**config.mk**
```make
export PLATFORM = asap7
export DESIGN_NAME = bcd_second_counter_flat
export DESIGN_NICKNAME = d
export VERILOG_FILES = /design/src/rtl/bcd_second_counter_pkg.sv /design/src/rtl/bcd_second_counter_if.sv /design/src/rtl/bcd_second_counter_digit.sv /design/src/rtl/bcd_second_counter.sv /design/src/flat_wrapper.sv
export SDC_FILE = /design/constraint.sdc
export NUM_CORES = 1
export LEC_CHECK = 0
export BUFFER_PORTS_ARGS = -buffer_cell BUFx2_ASAP7_75t_R
export CORE_MARGIN = 3
export CORE_UTILIZATION = 25
export CORNER = BC
export DETAILED_ROUTE_END_ITERATION = 6
export SLEW_MARGIN = 15
export SYNTH_ARGS = -nofsm -noshare
export SYNTH_HDL_FRONTEND = slang
export SYNTH_SLANG_ARGS = --single-unit
```
**constraint.sdc**
```tcl
# times in ps, capacitances in fF
create_clock -name clk_in -period 595 [get_ports clk_in]
set_clock_uncertainty 20 [all_clocks]
set_input_delay 0 -clock clk_in [delete_from_list [all_inputs] [get_ports clk_in]]
set_output_delay 0 -clock clk_in [all_outputs]
set_load 1 [all_outputs]
```
**src/rtl/bcd_second_counter_pkg.sv**
```systemverilog
// second_counter_pkg: shared constants for the BCD seconds counter.
//   - FSM state encoding (ST_IDLE / ST_RUN / ST_PAUSE), also visible on state_out
//   - BCD digit width and per-digit maxima (decimal 9, MM:SS tens-of-seconds 5)
//   - digit_max(): maximum value for a given digit position
// Ports: none (package).
`timescale 1ns/1ps
package second_counter_pkg;

    typedef enum logic [1:0] {
        ST_IDLE  = 2'd0,
        ST_RUN   = 2'd1,
        ST_PAUSE = 2'd2
    } state_e;

    localparam int DIGIT_W       = 4;
    localparam int DEC_MAX       = 9;
    localparam int MMSS_TENS_MAX = 5;

    // In MM:SS mode only digit 1 (tens of seconds) is modulo 6.
    function automatic int digit_max(input int idx, input bit mmss_en);
        return (mmss_en && idx == 1) ? MMSS_TENS_MAX : DEC_MAX;
    endfunction

endpackage

```
**src/rtl/bcd_second_counter_if.sv**
```systemverilog
// bcd_second_counter_if: control ticks in, BCD count and status out.
// Ports (signals):
//   enable_in      1 Hz count tick (one clock wide)
//   start_stop_in  run/pause toggle pulse
//   clear_in       zero the count and stop
//   bcd_out        packed BCD count, digit 0 in [3:0]
//   running_out    high while in RUN
//   wrap_out       one-cycle pulse on full -> zero
//   state_out      FSM state (IDLE=0, RUN=1, PAUSE=2)
// Modports: master drives the pulses, slave is the counter.
`timescale 1ns/1ps
interface bcd_second_counter_if #(
    parameter int NUM_DIGITS = 4
);
    logic                      enable_in;
    logic                      start_stop_in;
    logic                      clear_in;
    logic [4*NUM_DIGITS-1:0]   bcd_out;
    logic                      running_out;
    logic                      wrap_out;
    logic [1:0]                state_out;

    modport master (
        output enable_in, start_stop_in, clear_in,
        input  bcd_out, running_out, wrap_out, state_out
    );

    modport slave (
        input  enable_in, start_stop_in, clear_in,
        output bcd_out, running_out, wrap_out, state_out
    );
endinterface

```
**src/rtl/bcd_second_counter_digit.sv**
```systemverilog
// bcd_digit: one BCD digit register that counts 0..MAX and rolls over.
// Ports:
//   clk_in, rst_n_in  clock, async active-low reset
//   inc_in            advance this digit by one
//   clr_in            synchronous clear to zero (wins over inc_in)
//   digit_out         current digit value
//   carry_out         inc_in while at MAX (next digit should advance)
`timescale 1ns/1ps
module bcd_digit
    import second_counter_pkg::*;
#(
    parameter int MAX = DEC_MAX
) (
    input  logic               clk_in,
    input  logic               rst_n_in,
    input  logic               inc_in,
    input  logic               clr_in,
    output logic [DIGIT_W-1:0] digit_out,
    output logic               carry_out
);
    localparam logic [DIGIT_W-1:0] MAX_V = DIGIT_W'(MAX);

    logic [DIGIT_W-1:0] digit_q, digit_d;
    logic               at_max;

    // >= rather than == so a corrupted digit still returns to zero.
    assign at_max = (digit_q >= MAX_V);

    always_comb begin
        digit_d = digit_q;
        if (clr_in) begin
            digit_d = '0;
        end else if (inc_in) begin
            digit_d = at_max ? '0 : digit_q + 1'b1;
        end
    end

    always_ff @(posedge clk_in or negedge rst_n_in) begin
        if (!rst_n_in) begin
            digit_q <= '0;
        end else begin
            digit_q <= digit_d;
        end
    end

    assign digit_out = digit_q;
    assign carry_out = inc_in & at_max;
endmodule

```
**src/rtl/bcd_second_counter.sv**
```systemverilog
// bcd_second_counter: run/pause/clear BCD seconds counter.
// Ports:
//   clk_in    100 MHz system clock, rising edge
//   rst_n_in  asynchronous active-low reset
//   bus       bcd_second_counter_if.slave (ticks in, count/status out)
// Parameter NUM_DIGITS (1..8) sets the number of BCD digits.
// Macro COUNTER_MMSS_EN: when defined, digit 1 counts 0..5 (MM:SS display)
// and NUM_DIGITS must be at least 2; otherwise every digit is decimal.
//
// state    | meaning
// ---------+-----------------------------------------------
// ST_IDLE  | cleared, ticks ignored, waiting for start
// ST_RUN   | each enable_in tick advances the count
// ST_PAUSE | count held, ticks ignored, start resumes
`timescale 1ns/1ps
module bcd_second_counter
    import second_counter_pkg::*;
#(
    parameter int NUM_DIGITS = 4
) (
    input  logic                 clk_in,
    input  logic                 rst_n_in,
    bcd_second_counter_if.slave  bus
);

`ifdef COUNTER_MMSS_EN
    localparam bit MMSS_EN = 1'b1;
    if (NUM_DIGITS < 2) begin : g_bad_mmss
        $error("bcd_second_counter: MM:SS mode needs NUM_DIGITS >= 2");
    end
`else
    localparam bit MMSS_EN = 1'b0;
`endif

    if (NUM_DIGITS < 1 || NUM_DIGITS > 8) begin : g_bad_width
        $error("bcd_second_counter: NUM_DIGITS must be 1..8");
    end

    state_e state_q, state_d;
    logic   running_q, running_d;
    logic   wrap_q, wrap_d;

    logic [DIGIT_W*NUM_DIGITS-1:0] digits;
    logic [NUM_DIGITS:0]           carry;

    // Tick is applied before any start_stop in the same cycle, so the
    // increment qualifies on the current state; clear kills it.
    assign carry[0] = (state_q == ST_RUN) & bus.enable_in & ~bus.clear_in;

    for (genvar g = 0; g < NUM_DIGITS; g++) begin : g_digit
        bcd_digit #(
            .MAX (digit_max(g, MMSS_EN))
        ) u_digit (
            .clk_in    (clk_in),
            .rst_n_in  (rst_n_in),
            .inc_in    (carry[g]),
            .clr_in    (bus.clear_in),
            .digit_out (digits[g*DIGIT_W +: DIGIT_W]),
            .carry_out (carry[g+1])
        );
    end

    always_comb begin
        state_d = state_q;
        case (state_q)
            ST_IDLE:  if (bus.start_stop_in) state_d = ST_RUN;
            ST_RUN:   if (bus.start_stop_in) state_d = ST_PAUSE;
            ST_PAUSE: if (bus.start_stop_in) state_d = ST_RUN;
            default:  state_d = ST_IDLE;
        endcase
        if (bus.clear_in) begin
            state_d = ST_IDLE;
        end
        running_d = (state_d == ST_RUN);
        // Carry out of the top digit only happens on the full -> zero tick;
        // carry[0] already excludes clear, so a cleared wrap never pulses.
        wrap_d    = carry[NUM_DIGITS];
    end

    always_ff @(posedge clk_in or negedge rst_n_in) begin
        if (!rst_n_in) begin
            state_q   <= ST_IDLE;
            running_q <= 1'b0;
            wrap_q    <= 1'b0;
        end else begin
            state_q   <= state_d;
            running_q <= running_d;
            wrap_q    <= wrap_d;
        end
    end

    assign bus.bcd_out     = digits;
    assign bus.state_out   = state_q;
    assign bus.running_out = running_q;
    assign bus.wrap_out    = wrap_q;
endmodule

```
**src/flat_wrapper.sv**
```systemverilog
// flat-port wrapper written by rule: the top's interface ports become plain ports
module bcd_second_counter_flat import second_counter_pkg::*;
#(
    parameter int NUM_DIGITS = 4
)
  (clk_in, rst_n_in, bus_enable_in, bus_start_stop_in, bus_clear_in, bus_bcd_out, bus_running_out, bus_wrap_out, bus_state_out);
  bcd_second_counter_if #(.NUM_DIGITS(NUM_DIGITS)) bus_i ();
  input  logic clk_in;
  input  logic rst_n_in;
  input wire logic [$bits(bus_i.enable_in)-1:0] bus_enable_in;
  input wire logic [$bits(bus_i.start_stop_in)-1:0] bus_start_stop_in;
  input wire logic [$bits(bus_i.clear_in)-1:0] bus_clear_in;
  output wire logic [$bits(bus_i.bcd_out)-1:0] bus_bcd_out;
  output wire logic [$bits(bus_i.running_out)-1:0] bus_running_out;
  output wire logic [$bits(bus_i.wrap_out)-1:0] bus_wrap_out;
  output wire logic [$bits(bus_i.state_out)-1:0] bus_state_out;
  assign bus_i.enable_in = bus_enable_in;
  assign bus_i.start_stop_in = bus_start_stop_in;
  assign bus_i.clear_in = bus_clear_in;
  assign bus_bcd_out = bus_i.bcd_out;
  assign bus_running_out = bus_i.running_out;
  assign bus_wrap_out = bus_i.wrap_out;
  assign bus_state_out = bus_i.state_out;
  bcd_second_counter #(.NUM_DIGITS(NUM_DIGITS)) u_core (.clk_in(clk_in), .rst_n_in(rst_n_in), .bus(bus_i));
endmodule
```
Yosys cells after proc, flatten, opt, wreduce, memory -nomap -nowiden. Index checks and enable logic that the tools add are counted. W data, S select, Z words.

Bits in registers: 20. Bits in latches: 0. Bits in writable memories: 0. ROM bits: 0. Bits of input ports: 5. Output and inout port bits: 20. Logic and storage cells: 47. Memories: 0.

Add/sub/neg operators: 4. $mul: 0. Divide/modulo/power cells: 0. $lt $le $gt $ge: 4. Eq/ne operators: 3. Shifts and indexed selects: 0. Multiplexer cells: 16. Bitwise gates (word level): 7. Reductions and logical operators: 6.

Operators with widths (count): $mux W4 (12); $add A4 B1 Y4 const B (4); $ge A4 B4 Y1 const B (4); $reduce_bool A2 Y1 (4); $and A1 B1 Y1 (6); $mux W2 (3); $eq A2 B1 Y1 const B (2); $pmux W2 S2 (1); $eq A2 B2 Y1 const B (1); $logic_not A2 Y1 (1); $reduce_or A2 Y1 (1); $not A1 Y1 (1).

Depth between registers and ports, before layout. Gate-level depths: netlist of the first run.

Word-level depth: 8. Gate-level depth with buffers: 6. Gate-level depth less buffers: 4.

By module. Synthesis of the first run repeated with hierarchy kept, for this count alone.

Cells, all modules: 145. Area total of the unflattened synthesis: 19.975 sq um.

By module, submodules not included: bcd_digit (times used 4, cells an instance 32, area each 4.432 sq um, seq. area each 1.516 sq um); bcd_second_counter (times used 1, cells an instance 17, area each 2.245 sq um, seq. area each 1.137 sq um).

Worst setup path after synthesis of the first run. OpenSTA, ideal clock, no wires.

Kind: reg-to-reg. Start point: register u_core.g_digit[0].u_digit.digit_q[3]. End point: register u_core.g_digit[3].u_digit.digit_q[2]. Library setup time: 15.3 ps. Data arrival time: 174.3 ps. Data required time: 559.7 ps. Path slack: 385.4 ps. Stages on the path, launching flop included: 6. Clock period less this slack: 209.6 ps. Path through: DFFASRHQNx1 > AO31x2 > OR5x2 > BUFx6f > OR4x1 > OAI21x1.

Word-level cells in the longest chain between the ends: 5.

Ends and longest elaborated chain: start: declaration (RTL line bcd_second_counter_digit.sv:23) `logic [DIGIT_W-1:0] digit_q, digit_d;`; start signal: assignment (RTL line bcd_second_counter_digit.sv:42) `digit_q <= digit_d;`; $ge A4 B4 Y1 (RTL line bcd_second_counter_digit.sv:27) `assign at_max = (digit_q >= MAX_V);`; $and A1 B1 Y1 (3 in a row) (RTL line bcd_second_counter_digit.sv:47) `assign carry_out = inc_in & at_max;`; $reduce_bool A2 Y1 (no line); end signal: assignment (RTL line bcd_second_counter_digit.sv:42); end: declaration (RTL line bcd_second_counter_digit.sv:23).

Every way passes these cells. A chain may end at the register's enable or synchronous reset.

Worst setup path in the final report of the first run.
Start point: register u_core.g_digit[0].u_digit.digit_q[1]. End point: register u_core.g_digit[2].u_digit.digit_q[3].

Word-level cells in the longest chain between the ends: 4.

Ends and longest elaborated chain (RTL line): $ge A4 B4 Y1 (bcd_second_counter_digit.sv:27); $and A1 B1 Y1 (2 in a row) (bcd_second_counter_digit.sv:47); $reduce_bool A2 Y1 (no line); end signal: assignment (bcd_second_counter_digit.sv:42); end: declaration (bcd_second_counter_digit.sv:23).

Every way passes these cells.

==> results of run 1 <==
[logic make-up after synthesis]
| family | Yosys count | share of synthesized area |
|---|---|---|
| flip-flops | 19 | 0.4043 |
| buffers and inverters | 29 | 0.09493 |
| AND/OR/NAND/NOR | 47 | 0.2692 |
| other | 1 | 0.002455 |
| AO/OA/AOI/OAI | 32 | 0.2201 |
| XOR/XNOR | 1 | 0.009002 |
[power breakdown]
group	total (uW)	internal, uW	switching [uW]
sequential	33.3	30.8	2.51
combinational	19.9	8.93	11.0
clock	33.8	18.2	15.6
total	87.0	57.9	29.1
[timing repair]
item                                   in CTS  in global routing
hold buffers                               18                  0
resized for setup                           0                  0
endpoints found under the hold margin      32                  0
setup buffers                               0                  0
[cell type report]
type,instances,area (um^2),area share
Inverter,22,0.9623,0.04159
Sequential cell,19,7.203,0.3113
Tie cell,19,0.8311,0.03592
Tap cell,60,1.750,0.07561
Clock buffer,4,0.4520,0.01953
Multi-Input combinational cell,80,8.879,0.3837
Timing Repair Buffer,42,3.062,0.1323
[sequential cells by signal (all words and copies together) (netlist names)]
signal,count
u_core.g_digit.u_digit.digit_out,16
u_core.bus.wrap_out,1
u_core.bus.running_out,1
u_core.bus.state_out,1
[stage by stage]
stage	worst slack (ps)	total power (uW)	cells
after floorplan	385.4	47.24	147
after global placement	371.4	52.04	224
after detailed placement	369.7	52.09	224
after CTS	365.4	88.09	246
after global routing	357.0	90.59	246
final	364.7	87.00	246
[synthesized netlist by cell type]
cell / count / area, um^2
TIEHIx1: 1 / 0.04374
OA21x2: 9 / 0.9185
OAI21x1: 2 / 0.2333
OR2x2: 2 / 0.1750
AND5x2: 1 / 0.2916
OAI22x1: 1 / 0.1458
OR5x1: 2 / 0.2333
AO32x1: 1 / 0.1166
NOR2x1: 9 / 0.7873
BUFx6f: 3 / 0.4374
NAND3x1: 1 / 0.1604
OR5x2: 1 / 0.1312
AO221x1: 2 / 0.2916
AND2x2: 2 / 0.1750
AND4x1: 3 / 0.3062
AOI21x1: 6 / 0.6998
NAND2x1: 5 / 0.4374
OR3x1: 2 / 0.1750
XNOR2x2: 1 / 0.1604
AND3x1: 11 / 0.9623
OA211x2: 3 / 0.3499
OR4x1: 4 / 0.4082
OR2x4: 1 / 0.1166
NOR3x1: 2 / 0.3208
INVx1: 22 / 0.9623
BUFx2: 4 / 0.2916
AO31x2: 2 / 0.4666
AND4x2: 1 / 0.1166
AO21x1: 4 / 0.3499
AOI211x1: 2 / 0.3499
DFFASRHQNx1: 19 / 7.203
[worst max-delay path, stage by stage (launching register included)]
cell and delay [ps]:
DFFASRHQNx1 63, AO31x2 19, OR5x2 60, OR3x1 31, AOI21x1 8, BUFx2 14
[routing by layer]
layer | routed length, um | global-route usage | vias up | part of all wire
M7 | 0 | 0 | - | 0
M6 | 0 | 0 | 0 | 0
M5 | 20 | 0.009679 | 0 | 0.049
M4 | 28 | 0.01214 | 19 | 0.068
M3 | 188 | 0.04353 | 59 | 0.46
M2 | 172 | 0.05069 | 762 | 0.42
M1 | - | - | 541 | -
[path summary, 6_finish.rpt]
check                                                         end                              startpoint  slack [ps]
setup reg to reg           u_core.g_digit[2].u_digit.digit_out[3]  u_core.g_digit[0].u_digit.digit_out[1]         365
min in group asynchronous  u_core.g_digit[2].u_digit.digit_out[0]                                rst_n_in           6
setup / recovery           u_core.g_digit[2].u_digit.digit_out[3]  u_core.g_digit[0].u_digit.digit_out[1]         365
hold / removal             u_core.g_digit[0].u_digit.digit_out[0]                           bus_enable_in           6
hold reg to reg            u_core.g_digit[3].u_digit.digit_out[2]  u_core.g_digit[3].u_digit.digit_out[2]          21
max in group asynchronous  u_core.g_digit[0].u_digit.digit_out[1]                                rst_n_in         531
==> results.py, run 1 <==
metrics = {
    "outcome": {
        "status": "complete, no violations",
    },
    "job": {
        "max_cap_viol_count": 0,
    },
    "floorplanning": {
        "die_width_um": 14.44,
        "design.core.area_um2": 67.80,
        "initial_core_util": 0.2628,
        "die_area_um2": 208.5,
        "io_pins": 25,
        "rows": 30,
        "die_h_um": 14.44,
    },
    "placement": {
        "dp_hpwl_um": 312.3,
        "post_dp_cell_area_um2": 21.37,
        "io_buffer_count": 24,
        "gp_congestion": 0.5102,
    },
    "worst_hold_path": {
        "hp-class": "in2reg",
        "hold_depth": 4,
    },
    "critical_path": {
        "path_max_fanout": 15,
        "required_ps": 597,
        "critical_path_class": "reg2reg",
        "r2r_cells": 5,
        "worstPathArrival_ps": 233,
        "critPathCaptureType": "flop",
        "cp-start-kind": "flop",
    },
    "detailed_routing": {
        "num_vias": 1381,
        "drt_pass1_iterations": 4,
        "via_per_inst": 5.614,
        "post-route-drc-count": 0,
        "wl_per_cell_um": 1.663,
        "drt-initial-drc-count": 37,
        "wl_um": 409,
        "ant_nets": 0,
    },
    "clock_network": {
        "clock_path_buffers": 2,
        "root_buffer": "BUFx2",
        "path_clk_slew_ps": 25,
        "clk_latency_ps": 34,
        "tritoncts": "done",
        "cts_max_level": 1,
        "numCtsBuffers": 3,
        "numClockSinks": 19,
    },
    "layout": {
        "antenna_cells": 0,
        "layout_common_cells": "45 x BUFx2, 22 x INVx1, 19 x DFFASRHQNx1, 19 x TIEHIx1, 11 x AND3x1",
        "final_common_cell": "BUFx2",
        "final.fill_count": 364,
        "final_core_utilization": 0.3413,
        "nets": 192,
        "drive_gt1_frac": 0.3710,
        "final_cell_area_um2": 23.14,
        "area_delta_synth_final_pct": 29.87,
    },
    "logic_synthesis": {
        "syn-cell-area_um2": 17.82,
        "ys_ff_latch": 19,
        "netlist_instances": 129,
        "avgSynthCellArea_um2": 0.1381,
        "ys_warn_count": 1,
        "yosysSeqAreaShare": 0.4043,
        "yosysUniqueCellTypes": 31,
    },
    "timing": {
        "tns_ps": 0,
        "worst_pin_slew_ps": 86.02,
        "maxClockFrequency_mhz": 4342,
        "hold_viol": 0,
        "finalCritPeriodShare": 0.3871,
        "maxSlewViolCount": 0,
        "slew_headroom": 0.7312,
        "min_period_ps": 230.3,
        "hold_slack_ps": 5.851,
        "rsz0062_at_grt": "false",
        "setup_viol": 0,
    },
    "grt": {
        "grt_max_degree": 20,
        "grt_pass1_vias": 1304,
        "grt-ovfl-total": 0,
        "grt_pass1_wl_um": 648,
        "grt_usage": 0.02370,
    },
    "power": {
        "p_leak_uw": 0.01067,
        "cellPowerDensity_nw_per_um2": 3760,
        "irDropWorstVdd_uv": 796.1,
    },
}
(Power assumes the default switching activity.)
==> inputs of run 2 (changes only) <==
ABC_AREA = 1   (was not set)
clock period = 220 ps   (was 595 ps; I/O delays follow)
==> run 2 against run 1 <==
Sequential power grew to 4.3 times the previous value. Critical path depth up 1. Maximum frequency grew 13%. Power grew to 4.7 times the previous value. Area after synthesis grew 1.6%. Cell count grew 5.7%. Utilization up 0.73 points. Clock-buffer cell count unchanged. Highest routed layer unchanged.
==> results.py, run 2 <==
metrics = {
    "outcome": {
        "status": "complete, no violations",
    },
    "placement": {
        "dp_hpwl_um": 323.3,
        "io_buffer_count": 24,
        "placedCellCount": 240,
        "gp_congestion": 0.4988,
    },
    "floorplanning": {
        "die_area_um2": 210.5,
        "initial_core_util": 0.2637,
        "design.core.area_um2": 68.67,
        "rows": 30,
        "die_h_um": 14.51,
        "die_width_um": 14.51,
        "io_pins": 25,
    },
    "detailed_routing": {
        "drt_pass1_iterations": 2,
        "wl_m2_um": 147,
        "m3WireLength_um": 194,
        "via_per_inst": 5.042,
        "ant_nets": 0,
        "post-route-drc-count": 0,
        "drt-initial-drc-count": 17,
        "wl_um": 391,
        "m4_length_um": 31,
        "wl_per_cell_um": 1.504,
        "top_layer": "M5",
        "num_vias": 1311,
    },
    "critical_path": {
        "cpMostUsedCell": "OAI21x1",
        "critical_path_class": "reg2reg",
        "worstPathArrival_ps": 205,
        "crit_chain": "NAND2x1 -> OAI21x1 -> OAI21x1 -> INVx3 -> NOR2x1 -> OA21x2",
        "crit_path_top_delay_cell": "DFFASRHQNx1",
        "required_ps": 222,
        "max_stage_delay_ps": 57,
        "critPathCaptureType": "flop",
        "path_max_fanout": 8,
        "cp-start-kind": "flop",
    },
    "logic_synthesis": {
        "synth.area.top_cells": "DFFASRHQNx1 40%, NOR2x1 9.7%, NAND2x1 8.2%",
        "synthFlopType": "DFFASRHQNx1",
        "avgSynthCellArea_um2": 0.1303,
        "synthArstFlopShare": 1.000,
        "syn-cell-area_um2": 18.11,
        "yosysSeqAreaShare": 0.3977,
        "yosys.area.top_type_share": 0.3977,
        "yosysUniqueCellTypes": 24,
        "ys_ff_latch": 19,
        "ys_warn_count": 1,
        "ys_top_cells_by_count": "20 x INVx1, 20 x NOR2x1, 19 x DFFASRHQNx1",
        "yosys.area.top_type": "DFFASRHQNx1",
        "netlist_instances": 139,
    },
    "layout": {
        "final-seq-area_um2": 7.203,
        "multiInputGateArea_um2": 9.229,
        "layout_common_cells": "43 x BUFx2, 20 x INVx1, 20 x NOR2x1",
        "area_delta_synth_final_pct": 32.21,
        "largest_register_ffs": 16,
        "drive_gt1_frac": 0.3400,
        "final_common_cell": "BUFx2",
        "final_core_utilization": 0.3486,
        "nets": 206,
        "final.fill_count": 366,
        "instances_no_fill": 260,
        "antenna_cells": 0,
    },
    "grt": {
        "grt_usage": 0.02359,
        "grt_pass1_wl_um": 640,
        "grt-ovfl-total": 0,
        "grt_pass1_vias": 1268,
        "grt_max_degree": 20,
    },
    "clock_network": {
        "root_buffer": "BUFx2",
        "path_clk_slew_ps": 26,
        "cts_max_level": 1,
        "numClockSinks": 19,
        "numCtsBuffers": 3,
        "cts_setup_buffers": 0,
        "tritoncts": "done",
        "clock_path_buffers": 2,
        "clk_latency_ps": 35,
    },
    "job": {
        "max_cap_viol_count": 0,
    },
    "timing": {
        "finalCritPeriodShare": 0.9227,
        "worst_pin_slew_ps": 75.73,
        "tns_ps": 0,
        "maxClockFrequency_mhz": 4926,
        "min_period_ps": 203.0,
        "rsz0062_at_grt": "false",
        "slew_headroom": 0.7633,
        "setup_viol": 0,
        "maxSlewViolCount": 0,
        "hold_viol": 0,
    },
    "power": {
        "p_leak_uw": 0.01137,
        "cellPowerDensity_nw_per_um2": 16920,
        "irDropWorstVdd_uv": 3052,
    },
    "worst_hold_path": {
        "hp-class": "in2reg",
    },
}
==> run 2: cell types whose count changed after synthesis, moves of 3 or more <==
cell	change
AND3x1	-6
AOI21x1	+4
OA21x2	-5
OAI21x1	+5
BUFx6f	-3
INVx2	+5
AO21x1	+6
NOR2x1	+11
BUFx2	-3
NAND2x1	+12
XOR2x2	+3
INVx3	+3
==> run 2: kinds of logic after synthesis <==
family | synth area share
AND/OR/NAND/NOR | 0.2866
AO/OA/AOI/OAI | 0.1965
buffers and inverters | 0.09018
flip-flops | 0.3977
XOR/XNOR | 0.02657
other | 0.002415
==> run 2: repair_timing <==
action	CTS	global route
hold endpoints to repair	38	0
gates resized for setup	0	0
hold buffers	16	0
==> run 2: worst max-delay path: cells and delay by family (launching register included) <==
kind,cells,cell delay [ps]
and+or+nand+nor,2,30
DFF,1,57
buffers and inverters,1,15
AOI/OAI and AO/OA,3,67
==> run 2: stage by stage <==
stage,power [uW],worst slack (ps),hold slack [ps],cell area (um^2)
after floorplan,271.5,31.00,-36.90,18.90
after global placement,312.5,24.37,-10.02,22.32
after detailed placement,313.1,22.52,-10.32,22.32
after CTS,410.7,17.58,1.750,23.94
after global routing,423.2,9.748,2.958,23.94
final,405.1,17.01,2.895,23.94
==> run 2: final timing paths <==
check,start,cells past startpoint,slack (ps),end
setup / recovery,u_core.g_digit[0].u_digit.digit_out[0],6,17,u_core.g_digit[1].u_digit.digit_out[3]
min in group asynchronous,rst_n_in,6,7,u_core.g_digit[2].u_digit.digit_out[2]
setup reg to reg,u_core.g_digit[0].u_digit.digit_out[0],6,17,u_core.g_digit[1].u_digit.digit_out[3]
hold / removal,bus_clear_in,6,3,u_core.g_digit[1].u_digit.digit_out[1]
max in group asynchronous,rst_n_in,6,158,u_core.bus.state_out[1]
hold reg to reg,u_core.g_digit[1].u_digit.digit_out[0],1,28,u_core.g_digit[1].u_digit.digit_out[0]
==> run 2: power by group <==
part / switching (uW) / internal, uW / leakage (uW) / total [uW]
logic: 95.6 / 75.5 / 0.00895 / 171
clock network: 43.0 / 49.2 / 0.000359 / 92.3
registers: 22.5 / 119 / 0.00206 / 142
total: 161 / 244 / 0.0114 / 405
==> run 2: per-layer routing <==
| layer | vias up | GRT usage |
|---|---|---|
| M1 | 535 | - |
| M2 | 703 | 0.04753 |
| M3 | 52 | 0.04818 |
| M4 | 21 | 0.01046 |
| M5 | 0 | 0.007971 |
| M6 | 0 | 0 |
| M7 | - | 0 |
==> run 2: layout make-up <==
cell class / instances / area share
multi-input cells: 88 / 0.3855
flip-flops and latches: 19 / 0.3009
repair buffers: 41 / 0.1255
well taps: 60 / 0.07308
inverters: 29 / 0.06151
tie cells: 19 / 0.03471
clock buffers: 4 / 0.01888
